## src/rtl/mem_arb_pkg.sv

```systemverilog
// Shared types and constants for the unified instruction/data memory arbiter.
package mem_arb_pkg;

   typedef enum logic [1:0] {
      OWN_NONE = 2'd0,
      OWN_IF   = 2'd1,
      OWN_D    = 2'd2
   } owner_t;

   localparam logic [2:0] FUN3_WORD  = 3'b010;
   localparam int         RD_LAT_MIN = 1;
   localparam int         RD_LAT_MAX = 4;

   function automatic logic rd_lat_ok(input int lat);
      return (lat >= RD_LAT_MIN) && (lat <= RD_LAT_MAX);
   endfunction

endpackage

```

## src/rtl/arb_tag_pipe.sv

```systemverilog
// Owner-tag delay line matching the memory read latency; cleared synchronously so
// nothing issued before a reset can surface afterwards.
module arb_tag_pipe
   import mem_arb_pkg::*;
#(
   parameter int DEPTH = 1
) (
   input  logic   clk,
   input  logic   clr,
   input  owner_t tag_in,
   output owner_t tag_out
);

   owner_t stage [DEPTH];

   always_ff @(posedge clk) begin
      if (clr) begin
         for (int i = 0; i < DEPTH; i++) stage[i] <= OWN_NONE;
      end else begin
         stage[0] <= tag_in;
         for (int i = 1; i < DEPTH; i++) stage[i] <= stage[i-1];
      end
   end

   assign tag_out = stage[DEPTH-1];

endmodule

```

## src/rtl/unified_mem_arbiter.sv

```systemverilog
// Per-cycle arbiter sharing the single-ported unified memory between fetch and load/store.
// Optional fetch starvation guard enabled by defining MEM_ARB_STARVE_GUARD_EN.
module unified_mem_arbiter
   import mem_arb_pkg::*;
#(
   parameter int ADDR_W     = 6,
   parameter int DATA_W     = 32,
   parameter int RD_LAT     = 1,
   parameter int STARVE_MAX = 4
) (
   input  logic              clk,
   input  logic              rst,
   input  logic              if_req,
   input  logic [ADDR_W-1:0] if_addr,
   output logic              if_gnt,
   output logic              if_stall,
   output logic              if_rvalid,
   output logic [DATA_W-1:0] if_rdata,
   input  logic              d_req,
   input  logic              d_we,
   input  logic [2:0]        d_fun3,
   input  logic [ADDR_W-1:0] d_addr,
   input  logic [DATA_W-1:0] d_wdata,
   output logic              d_gnt,
   output logic              d_rvalid,
   output logic [DATA_W-1:0] d_rdata,
   output logic [ADDR_W-1:0] mem_addr,
   output logic              mem_re,
   output logic              mem_we,
   output logic [2:0]        mem_fun3,
   output logic [DATA_W-1:0] mem_wdata,
   input  logic [DATA_W-1:0] mem_rdata
);

   if (!rd_lat_ok(RD_LAT)) begin : g_bad_rd_lat
      $error("unified_mem_arbiter: RD_LAT out of range 1..4");
   end
   if (STARVE_MAX < 1) begin : g_bad_starve_max
      $error("unified_mem_arbiter: STARVE_MAX must be at least 1");
   end

   logic              force_if;
   owner_t            tag_in;
   owner_t            tag_out;
   logic [DATA_W-1:0] if_rdata_q;
   logic [DATA_W-1:0] d_rdata_q;

`ifdef MEM_ARB_STARVE_GUARD_EN
   localparam int CNT_W = $clog2(STARVE_MAX + 1);

   logic [CNT_W-1:0] starve_cnt;

   // Counts consecutive denied fetch cycles; saturates so the force stays asserted.
   always_ff @(posedge clk) begin
      if (rst || !if_req || if_gnt) begin
         starve_cnt <= '0;
      end else if (starve_cnt != CNT_W'(STARVE_MAX)) begin
         starve_cnt <= starve_cnt + CNT_W'(1);
      end
   end

   assign force_if = (starve_cnt == CNT_W'(STARVE_MAX));
`else
   assign force_if = 1'b0;
`endif

   always_comb begin
      if_gnt    = 1'b0;
      d_gnt     = 1'b0;
      mem_addr  = if_addr;
      mem_re    = 1'b0;
      mem_we    = 1'b0;
      mem_fun3  = '0;
      mem_wdata = '0;
      tag_in    = OWN_NONE;
      if (rst) begin
         mem_addr = '0;
      end else if (d_req && !(force_if && if_req)) begin
         d_gnt     = 1'b1;
         mem_addr  = d_addr;
         mem_re    = !d_we;
         mem_we    = d_we;
         mem_fun3  = d_fun3;
         mem_wdata = d_wdata;
         tag_in    = d_we ? OWN_NONE : OWN_D;
      end else if (if_req) begin
         if_gnt    = 1'b1;
         mem_re    = 1'b1;
         mem_fun3  = FUN3_WORD;
         tag_in    = OWN_IF;
      end
   end

   assign if_stall = if_req && !if_gnt && !rst;

   arb_tag_pipe #(
      .DEPTH (RD_LAT)
   ) u_tag_pipe (
      .clk     (clk),
      .clr     (rst),
      .tag_in  (tag_in),
      .tag_out (tag_out)
   );

   // Gate with rst so a tag still in flight during the reset cycle never shows up.
   assign if_rvalid = !rst && (tag_out == OWN_IF);
   assign d_rvalid  = !rst && (tag_out == OWN_D);

   always_ff @(posedge clk) begin
      if (rst) begin
         if_rdata_q <= '0;
         d_rdata_q  <= '0;
      end else begin
         if (if_rvalid) if_rdata_q <= mem_rdata;
         if (d_rvalid)  d_rdata_q  <= mem_rdata;
      end
   end

   assign if_rdata = rst ? '0 : (if_rvalid ? mem_rdata : if_rdata_q);
   assign d_rdata  = rst ? '0 : (d_rvalid  ? mem_rdata : d_rdata_q);

endmodule

```

## config.mk

```make
export PLATFORM = asap7
export DESIGN_NAME = unified_mem_arbiter
export DESIGN_NICKNAME = d
export VERILOG_FILES = /design/src/rtl/mem_arb_pkg.sv /design/src/rtl/arb_tag_pipe.sv /design/src/rtl/unified_mem_arbiter.sv
export SDC_FILE = /design/constraint.sdc
export NUM_CORES = 1
export LEC_CHECK = 0
export BUFFER_PORTS_ARGS = -buffer_cell BUFx3_ASAP7_75t_R
export CAP_MARGIN = 20
export CORE_ASPECT_RATIO = 1.4
export CORE_MARGIN = 1
export CORE_UTILIZATION = 30
export CORNER = BC
export CTS_BUF_LIST = BUFx16f_ASAP7_75t_R
export CTS_CLUSTER_DIAMETER = 10
export DETAILED_ROUTE_END_ITERATION = 8
export GPL_ROUTABILITY_DRIVEN = 0
export PLACE_DENSITY = 0.66
export SETUP_SLACK_MARGIN = 40.0
export SLEW_MARGIN = 10
export SYNTH_ARGS = -nofsm -noshare
export SYNTH_HDL_FRONTEND = slang
export SYNTH_SLANG_ARGS = --single-unit
```

## constraint.sdc

```tcl
# times in ps, capacitances in fF
create_clock -name clk -period 255 [get_ports clk]
set_clock_uncertainty 20 [all_clocks]
set_input_delay 51 -clock clk [delete_from_list [all_inputs] [get_ports clk]]
set_output_delay 51 -clock clk [all_outputs]
set_load 1 [all_outputs]
```

==> results of run 1 <==
[final timing paths]
check	start	endpoint	slack, ps	depth (start not counted)
setup / recovery	u_tag_pipe.stage[0][0]	if_rdata[17]	-3	4
hold / removal	if_req	u_tag_pipe.stage[0][0]	12	2
setup reg to reg	u_tag_pipe.stage[0][1]	d_rdata_q[9]	79	5
hold reg to reg	d_rdata_q[25]	d_rdata_q[25]	27	2
[through the flow]
| stage | area, sq um | hold WS, ps | setup TNS [ps] | utilization (%) | setup slack [ps] |
|---|---|---|---|---|---|
| 3_3_place_gp | 62.9 | 25.7 | 0 | 42.6 | 14.5 |
| 3_5_place_dp | 62.9 | 26.4 | 0 | 42.6 | 12.1 |
| 4_1_cts | 68.8 | 8.60 | -51.9 | 46.6 | -2.62 |
| 5_1_grt | 69.2 | 11.0 | -320 | 46.9 | -8.75 |
| 6_report | 69.2 | 11.7 | -51.2 | 46.9 | -3.30 |
| 2_1_floorplan | 45.0 | 25.8 | 0 | - | 58.3 |
[cells in the mapped netlist, types with 2 or more instances]
cell	n
AND3x1	42
BUFx6f	8
AND4x1	2
BUFx2	18
OR3x1	61
INVx1	63
OA211x2	62
NOR2x1	2
AND2x2	17
DFFHQNx1	66
AO21x1	9
BUFx3	11
[logic make-up after synthesis]
group,Yosys count
AND/OR/NAND/NOR,126
buffers and inverters,103
AO/OA/AOI/OAI,73
flip-flops,66
[power by group]
part / total (W) / switching [W] / internal (W)
combinational: 0.000204 / 0.0000814 / 0.000123
sequential: 0.000426 / 0.00000652 / 0.000419
clock: 0.000594 / 0.000194 / 0.000399
total: 0.00122 / 0.000282 / 0.000942
[routing by layer]
layer	GRT usage [%]	up-vias	routed length (microns)
M7	0	-	0
M6	0	0	0
M5	3.04	0	72
M4	5.38	90	202
M3	16.7	344	664
M2	14.8	2082	450
M1	-	1632	-
[registers in the layout (all words and copies together) (netlist names)]
name,cells
u_tag_pipe.stage,2
if_rdata_q,32
d_rdata_q,32
[worst max-delay path, stage by stage (launching register included)]
cell      delay [ps]
DFFHQNx2          54
BUFx6f            23
OR3x1             24
OA211x2           27
BUFx3             14
[timing repair]
item                                    in CTS  in global routing
pin swaps                                    0                 20
setup buffers                                7                  1
endpoints found under the setup margin     104                104
gates cloned                                 2                  2
resized for setup                           24                  3
[cell type report]
type                       count  area [sq um]  area share (%)
clock buffer                  11          3.53            5.10
clock inverter                 4         0.350           0.505
tap                          106          3.09            4.46
timing repair buffer         215          20.0            28.9
multi-input combinational    202          19.9            28.7
inverter                      66          3.06            4.42
sequential                    66          19.3            27.8
==> metrics.yaml, run 1 <==
detailed_routing:
  wl_per_cell_microns: 2.07
  dr_total_vias: 4148
  ant_nets: 0
  drt-initial-drc-count: 117
  dr.pass1.iters: 4
  drcViolationCount: 0
  wl_microns: 1390
  viasPerCell: 6.19
placed_design:
  port_buffers: 195
  dp_cells: 643
  hpwl_microns: 1040
floorplanning:
  pin_count: 196
  rows: 53
  die-height_microns: 16.5
  die_w_microns: 12.4
  die-area_sq_um: 204
  core_area_sq_um: 148
  initial_utilization_pct: 30.5
synthesis:
  synthSimpleGateAreaFrac_pct: 24.6
  postSynth.asyncResetShare_pct: 0
  synth_seq_cells: 66
  synth_area_per_cell_sq_um: 0.122
  synth_area_leader_cell: "DFFHQNx1"
  synth_area_leaders: "DFFHQNx1, OA211x2, OR3x1"
  netlist_instances: 368
  synth_area_sq_um: 45.0
  synth_compound_area_share_pct: 18.3
  ys_seq_area_share_pct: 42.8
  synth_cell_type_count: 19
  synthAdderAreaFrac_pct: 0
  synth_nets: 452
  yosys_warnings: 1
  synth_xor_area_share_pct: 0
  synth_comb_area_leader: "simple AND/OR/NAND/NOR gates"
  yosysTopAreaCellShare_pct: 42.8
  synthFlopType: "DFFHQNx1"
clocking:
  cts_tree: "built"
  cts_sinks: 66
  path_clk_slew_ps: 8
  htree_levels: 3
  root_buffer: "BUFx16f"
  cts_buffers: 9
  clk_path_buf_depth: 2
  hold_buffers: 0
  insertion_delay_ps: 38
worst_setup_path:
  cp_max_fo: 21
  setup.worst_path.class: "register to output pin"
  critPathCaptureType: "output pin"
  required_ps: 184
  cp_data_arrival_time_ps: 187
  startpoint_type: "register"
sta:
  slew_headroom_pct: 80.7
  finalCritPeriodShare_pct: 101
  maxSlewViolCount: 0
  setup_slack_ps: -3.30
  period_needed_ps: 258
  final_hold_viol_count: 0
  clock.fmax_mhz: 3870
  tightest_slew_ps: 61.9
  setup_viol: 32
  rsz0062_at_grt: "yes"
power:
  p_leak_nw: 50.8
  power_density_nw_per_um2: 17700
  power_w: 0.00122
  peakVddDrop_v: 0.00698
run:
  cap_viol_max_count: 0
hold_path:
  hold_path.class: "primary input to register"
layout:
  final_nets: 644
  fill_cells: 802
  stdcell_count: 670
  layout.cells.most_common_list: "BUFx3, DFFHQNx1, INVx1, OA211x2, OR3x1"
  layout_commonest_cell: "BUFx3"
  n_antenna_cell: 0
  drive_gt1_share_pct: 56.7
  syn2layout_area_growth_pct: 53.8
global_routing:
  first_global_vias: 4152
  grt.total_usage_pct: 8.15
  grt_max_degree: 47
  grt_pass1_wl_microns: 2090
  grt-ovfl-total: 0
status:
  violations: "negative setup slack"
  outcome: "finished with violations"
(Power assumes the default switching activity.)
==> inputs of run 2 (changes only) <==
Settings changed: ABC_AREA set to 1, PLACE_DENSITY 0.66 to 0.63.
==> metrics.yaml, run 2 <==
sta:
  tightest_slew_ps: 65.3
  rsz0062_at_grt: "yes"
  holdWs_ps: 5.48
  maxSlewViolCount: 0
  fin_tns_setup_ps: 0
  period_needed_ps: 253
  setup_viol: 0
  clock.fmax_mhz: 3960
  slew_headroom_pct: 79.6
  finalCritPeriodShare_pct: 99.1
  final_hold_viol_count: 0
placed_design:
  port_buffers: 195
  placed_area_sq_um: 76.6
  hpwl_microns: 1180
  dp_cells: 727
detailed_routing:
  ant_nets: 0
  viasPerCell: 5.97
  drt-initial-drc-count: 50
  wl_per_cell_microns: 2.16
  wl_microns: 1710
  drcViolationCount: 0
  dr.pass1.iters: 3
  dr_total_vias: 4743
synthesis:
  synth_area_leaders: "DFFHQNx1, NAND3x1, OAI21x1"
  synth_cell_type_count: 18
  synth_nets: 520
  synth_area_per_cell_sq_um: 0.138
  synthFlopType: "DFFHQNx1"
  netlist_instances: 436
  synth_seq_cells: 66
  synth_area_sq_um: 60.1
  postSynth.asyncResetShare_pct: 0
  yosysMostFrequentCell: "INVx1"
  yosys_warnings: 1
  yosysTopAreaCellShare_pct: 32.0
  synth_area_leader_cell: "DFFHQNx1"
  ys_seq_area_share_pct: 32.0
  synth_common_cells: "INVx1, OAI21x1, DFFHQNx1"
clocking:
  htree_levels: 3
  clk_path_buf_depth: 2
  hold_buffers: 0
  insertion_delay_ps: 37
  cts_buffers: 9
  cts_sinks: 66
  cts_tree: "built"
  root_buffer: "BUFx16f"
  path_clk_slew_ps: 8
worst_setup_path:
  setup.worst_path.class: "register to output pin"
  slowest_delay_ps: 45
  slowest_stage: "DFFHQNx2"
  required_ps: 184
  cp_max_fo: 5
  critPathCaptureType: "output pin"
  crit_chain: "BUFx6f > BUFx4f > BUFx10 > BUFx3 > NAND3x2 > AOI21x1 > BUFx3"
  cp_common_cell: "BUFx3"
  startpoint_type: "register"
  reg2reg_depth: 7
  cp_data_arrival_time_ps: 182
run:
  cap_viol_max_count: 0
floorplanning:
  core_area_sq_um: 196
  die_w_microns: 14.0
  rows: 61
  pin_count: 196
  die-height_microns: 18.7
  initial_utilization_pct: 30.7
  die-area_sq_um: 262
layout:
  reg_top3: "d_rdata_q: 32 flops, if_rdata_q: 32 flops, u_tag_pipe.stage: 2 flops"
  syn2layout_area_growth_pct: 61.5
  final_nets: 752
  drive_gt1_share_pct: 51.1
  stdcell_count: 795
  layout_commonest_cell: "BUFx3"
  layout.cells.most_common_list: "BUFx3, INVx1, OAI21x1, AOI21x1, DFFHQNx1"
  final_cell_area_sq_um: 97.0
  n_antenna_cell: 0
hold_path:
  hold_path.class: "primary input to register"
  hold_depth: 2
global_routing:
  grt_max_degree: 39
  grt.total_usage_pct: 7.99
  grt_pass1_wl_microns: 2590
  grt-ovfl-total: 0
  first_global_vias: 4901
status:
  outcome: "completed"
power:
  peakVddDrop_v: 0.00425
  p_leak_nw: 76.7
  power_density_nw_per_um2: 13000
==> run 2: through the flow <==
stage               power, W  worst slack (ps)  util, %
finish               0.00126              2.29     49.6
global route         0.00129             -6.55     49.6
CTS                  0.00124              2.59     47.3
detailed placement  0.000640              22.3     39.2
global placement    0.000638              23.8     39.2
floorplan           0.000558              72.0        -
==> run 2: power by group <==
group	total [W]	internal, W	switching (W)
Combinational	0.000287	0.000140	0.000148
Clock	0.000553	0.000363	0.000191
Sequential	0.000416	0.000412	0.00000383
Total	0.00126	0.000914	0.000342
==> run 2: area by class of cell <==
| type | instances | area (sq um) |
|---|---|---|
| multi-input combinational | 248 | 37.4 |
| clock inverter | 6 | 0.365 |
| clock buffer | 10 | 3.21 |
| tap | 122 | 3.56 |
| inverter | 77 | 3.59 |
| sequential | 66 | 19.3 |
| timing repair buffer | 266 | 29.7 |
| fill | 887 | 98.6 |
==> run 2: per-layer routing <==
metal	track usage, %	part of all wire, %	vias to the layer above	routed length (microns)
M1	-	-	1842	-
M2	14.6	33	2530	564
M3	17.0	51	285	874
M4	4.51	11	84	182
M5	2.91	5.4	2	92
M6	0	0	0	0
M7	0	0	-	0
==> run 2: logic make-up (layout without fill, tap and decap cells) <==
kind of cell	Yosys count	count (layout)	synth area share [%]
compound gates	136	136	26.4
buf+inv	122	359	17.2
simple gates	112	112	24.3
flops	66	66	32.0
==> run 2: worst paths after layout <==
path / slack [ps] / startpoint / endpoint
worst max register to register: 80 / u_tag_pipe.stage[0][0] / if_rdata_q[0]
worst min-delay path: 5 / d_we / u_tag_pipe.stage[0][1]
worst max-delay path: 2 / u_tag_pipe.stage[0][0] / d_rdata[16]
worst min register to register: 23 / if_rdata_q[15] / if_rdata_q[15]
==> run 2: critical path: cells and delay by family, from the launching register on <==
family                 cells  cell delay (ps)
flip-flops                 1               45
AO/OA/AOI/OAI              1               10
buffers and inverters      5               78
AND/OR/NAND/NOR            1               10
==> run 2: repair_timing <==
action                     4_1_cts  5_1_grt
setup endpoints to repair      108       91
gates cloned                     8        3
setup buffers                   25       16
gates resized for setup         94       34
pin swaps                       65       43
==> inputs of run 3 (changes only) <==
Settings changed: CAP_MARGIN 20 to 10, REMOVE_ABC_BUFFERS set to 1.
==> metrics.yaml, run 3 (synthesized netlist as in run 2, its figures left out) <==
floorplanning:
  die_w_microns: 14.0
  pin_count: 196
  core_area_sq_um: 196
  die-area_sq_um: 262
  rows: 61
  die-height_microns: 18.7
  initial_utilization_pct: 30.7
clocking:
  cts_tree: "built"
  cts_sinks: 66
  clk_path_buf_depth: 2
  htree_levels: 3
  path_clk_slew_ps: 8
  cts_buffers: 9
  insertion_delay_ps: 37
  root_buffer: "BUFx16f"
  hold_buffers: 0
status:
  outcome: "finished with violations"
  violations: "negative setup slack"
sta:
  rsz0062_at_grt: "yes"
  slew_headroom_pct: 81.7
  setup_slack_ps: -2.62
  finalCritPeriodShare_pct: 101
  final_hold_viol_count: 0
  fin_tns_setup_ps: -21.7
  tightest_slew_ps: 58.4
  setup_viol: 20
  maxSlewViolCount: 0
  clock.fmax_mhz: 3880
  period_needed_ps: 258
hold_path:
  hold_path.class: "primary input to register"
detailed_routing:
  wl_microns: 1680
  dr_total_vias: 4714
  viasPerCell: 5.95
  wl_per_cell_microns: 2.12
  ant_nets: 0
  drt-initial-drc-count: 73
  drcViolationCount: 0
  dr.pass1.iters: 4
power:
  power_density_nw_per_um2: 12700
  p_leak_nw: 71.3
  peakVddDrop_v: 0.00491
  power_w: 0.00120
worst_setup_path:
  slowest_delay_ps: 43
  cp_max_fo: 8
  setup.worst_path.class: "register to output pin"
  startpoint_type: "register"
  required_ps: 184
  critPathCaptureType: "output pin"
  slowest_stage: "DFFHQNx2"
  cp_data_arrival_time_ps: 187
  crit_chain: "BUFx3 > BUFx12f > INVx11 > BUFx12f > OAI21x1 > AOI21x1 > BUFx3"
placed_design:
  dp_cells: 730
  hpwl_microns: 1180
  port_buffers: 195
  dp_slack_ps: 18.6
global_routing:
  grt_max_degree: 32
  first_global_vias: 4893
  grt.total_usage_pct: 7.79
  grt_pass1_wl_microns: 2550
  grt-ovfl-total: 0
layout:
  stdcell_count: 792
  fill_cells: 926
  final_nets: 751
  n_antenna_cell: 0
  reg_top3: "d_rdata_q: 32 flops, if_rdata_q: 32 flops, u_tag_pipe.stage: 2 flops"
  layout.cells.most_common_list: "BUFx3, INVx1, OAI21x1, AOI21x1, DFFHQNx1"
  syn2layout_area_growth_pct: 57.8
  drive_gt1_share_pct: 50.1
  fin_util_pct: 48.4
  layout_commonest_cell: "BUFx3"
run:
  cap_viol_max_count: 0
-- run 3: cell types whose count changed in the layout (fill, tap and decap cells not counted), sizes merged --
cell,before,now
BUF,276,272
INV,83,84
-- run 3: final timing paths --
| check | cells after the start | to | slack (ps) | start |
|---|---|---|---|---|
| min | 2 | u_tag_pipe.stage[0][1] | 7 | d_we |
| max | 7 | d_rdata[1] | -3 | u_tag_pipe.stage[0][0] |
| max reg2reg | 8 | if_rdata_q[16] | 65 | u_tag_pipe.stage[0][0] |
| min reg2reg | 3 | if_rdata_q[21] | 23 | if_rdata_q[21] |
-- run 3: worst max-delay path, delay by kind of cell, from the launching register on --
kind | cells | cell delay [ps]
AOI/OAI and AO/OA | 2 | 21
buffers and inverters | 5 | 77
DFF | 1 | 43
-- run 3: cell type report --
| class | instances | area [sq um] | area share, % |
|---|---|---|---|
| clock buffers | 9 | 2.89 | 3.05 |
| multi-input cells | 248 | 36.6 | 38.6 |
| well taps | 122 | 3.56 | 3.75 |
| flip-flops and latches | 66 | 19.3 | 20.3 |
| clock inverters | 5 | 0.292 | 0.308 |
| repair buffers | 263 | 28.3 | 29.9 |
| repair inverters | 2 | 0.190 | 0.200 |
| inverters | 77 | 3.67 | 3.88 |
-- run 3: metal layers --
layer / global-route usage, % / routed length (microns) / vias to the layer above
M2: 14.4 / 549 / 2474
M7: 0 / 0 / -
M6: 0 / 0 / 0
M4: 5.43 / 222 / 87
M3: 15.9 / 836 / 306
M1: - / - / 1847
M5: 2.36 / 68 / 0
-- run 3: power by group --
group / switching, W / internal (W) / leakage [nW]
registers: 0.00000382 / 0.000412 / 10.9
clock network: 0.000179 / 0.000325 / 3.10
logic: 0.000145 / 0.000135 / 57.3
total: 0.000327 / 0.000872 / 71.3
-- run 3: repair_timing --
action / 4_1_cts / 5_1_grt
endpoints found under the setup margin: 96 / 96
resized for setup: 112 / 21
pin swaps: 50 / 36
cloned: 14 / 3
setup buffers: 20 / 11
-- run 3: per-stage QoR --
| step | area (sq um) | hold slack [ps] |
|---|---|---|
| after floorplan | 53.2 | 22.6 |
| after global placement | 76.5 | 22.5 |
| after detailed placement | 76.5 | 22.7 |
| after CTS | 91.4 | 4.06 |
| after global routing | 94.8 | 6.66 |
| final | 94.8 | 7.09 |
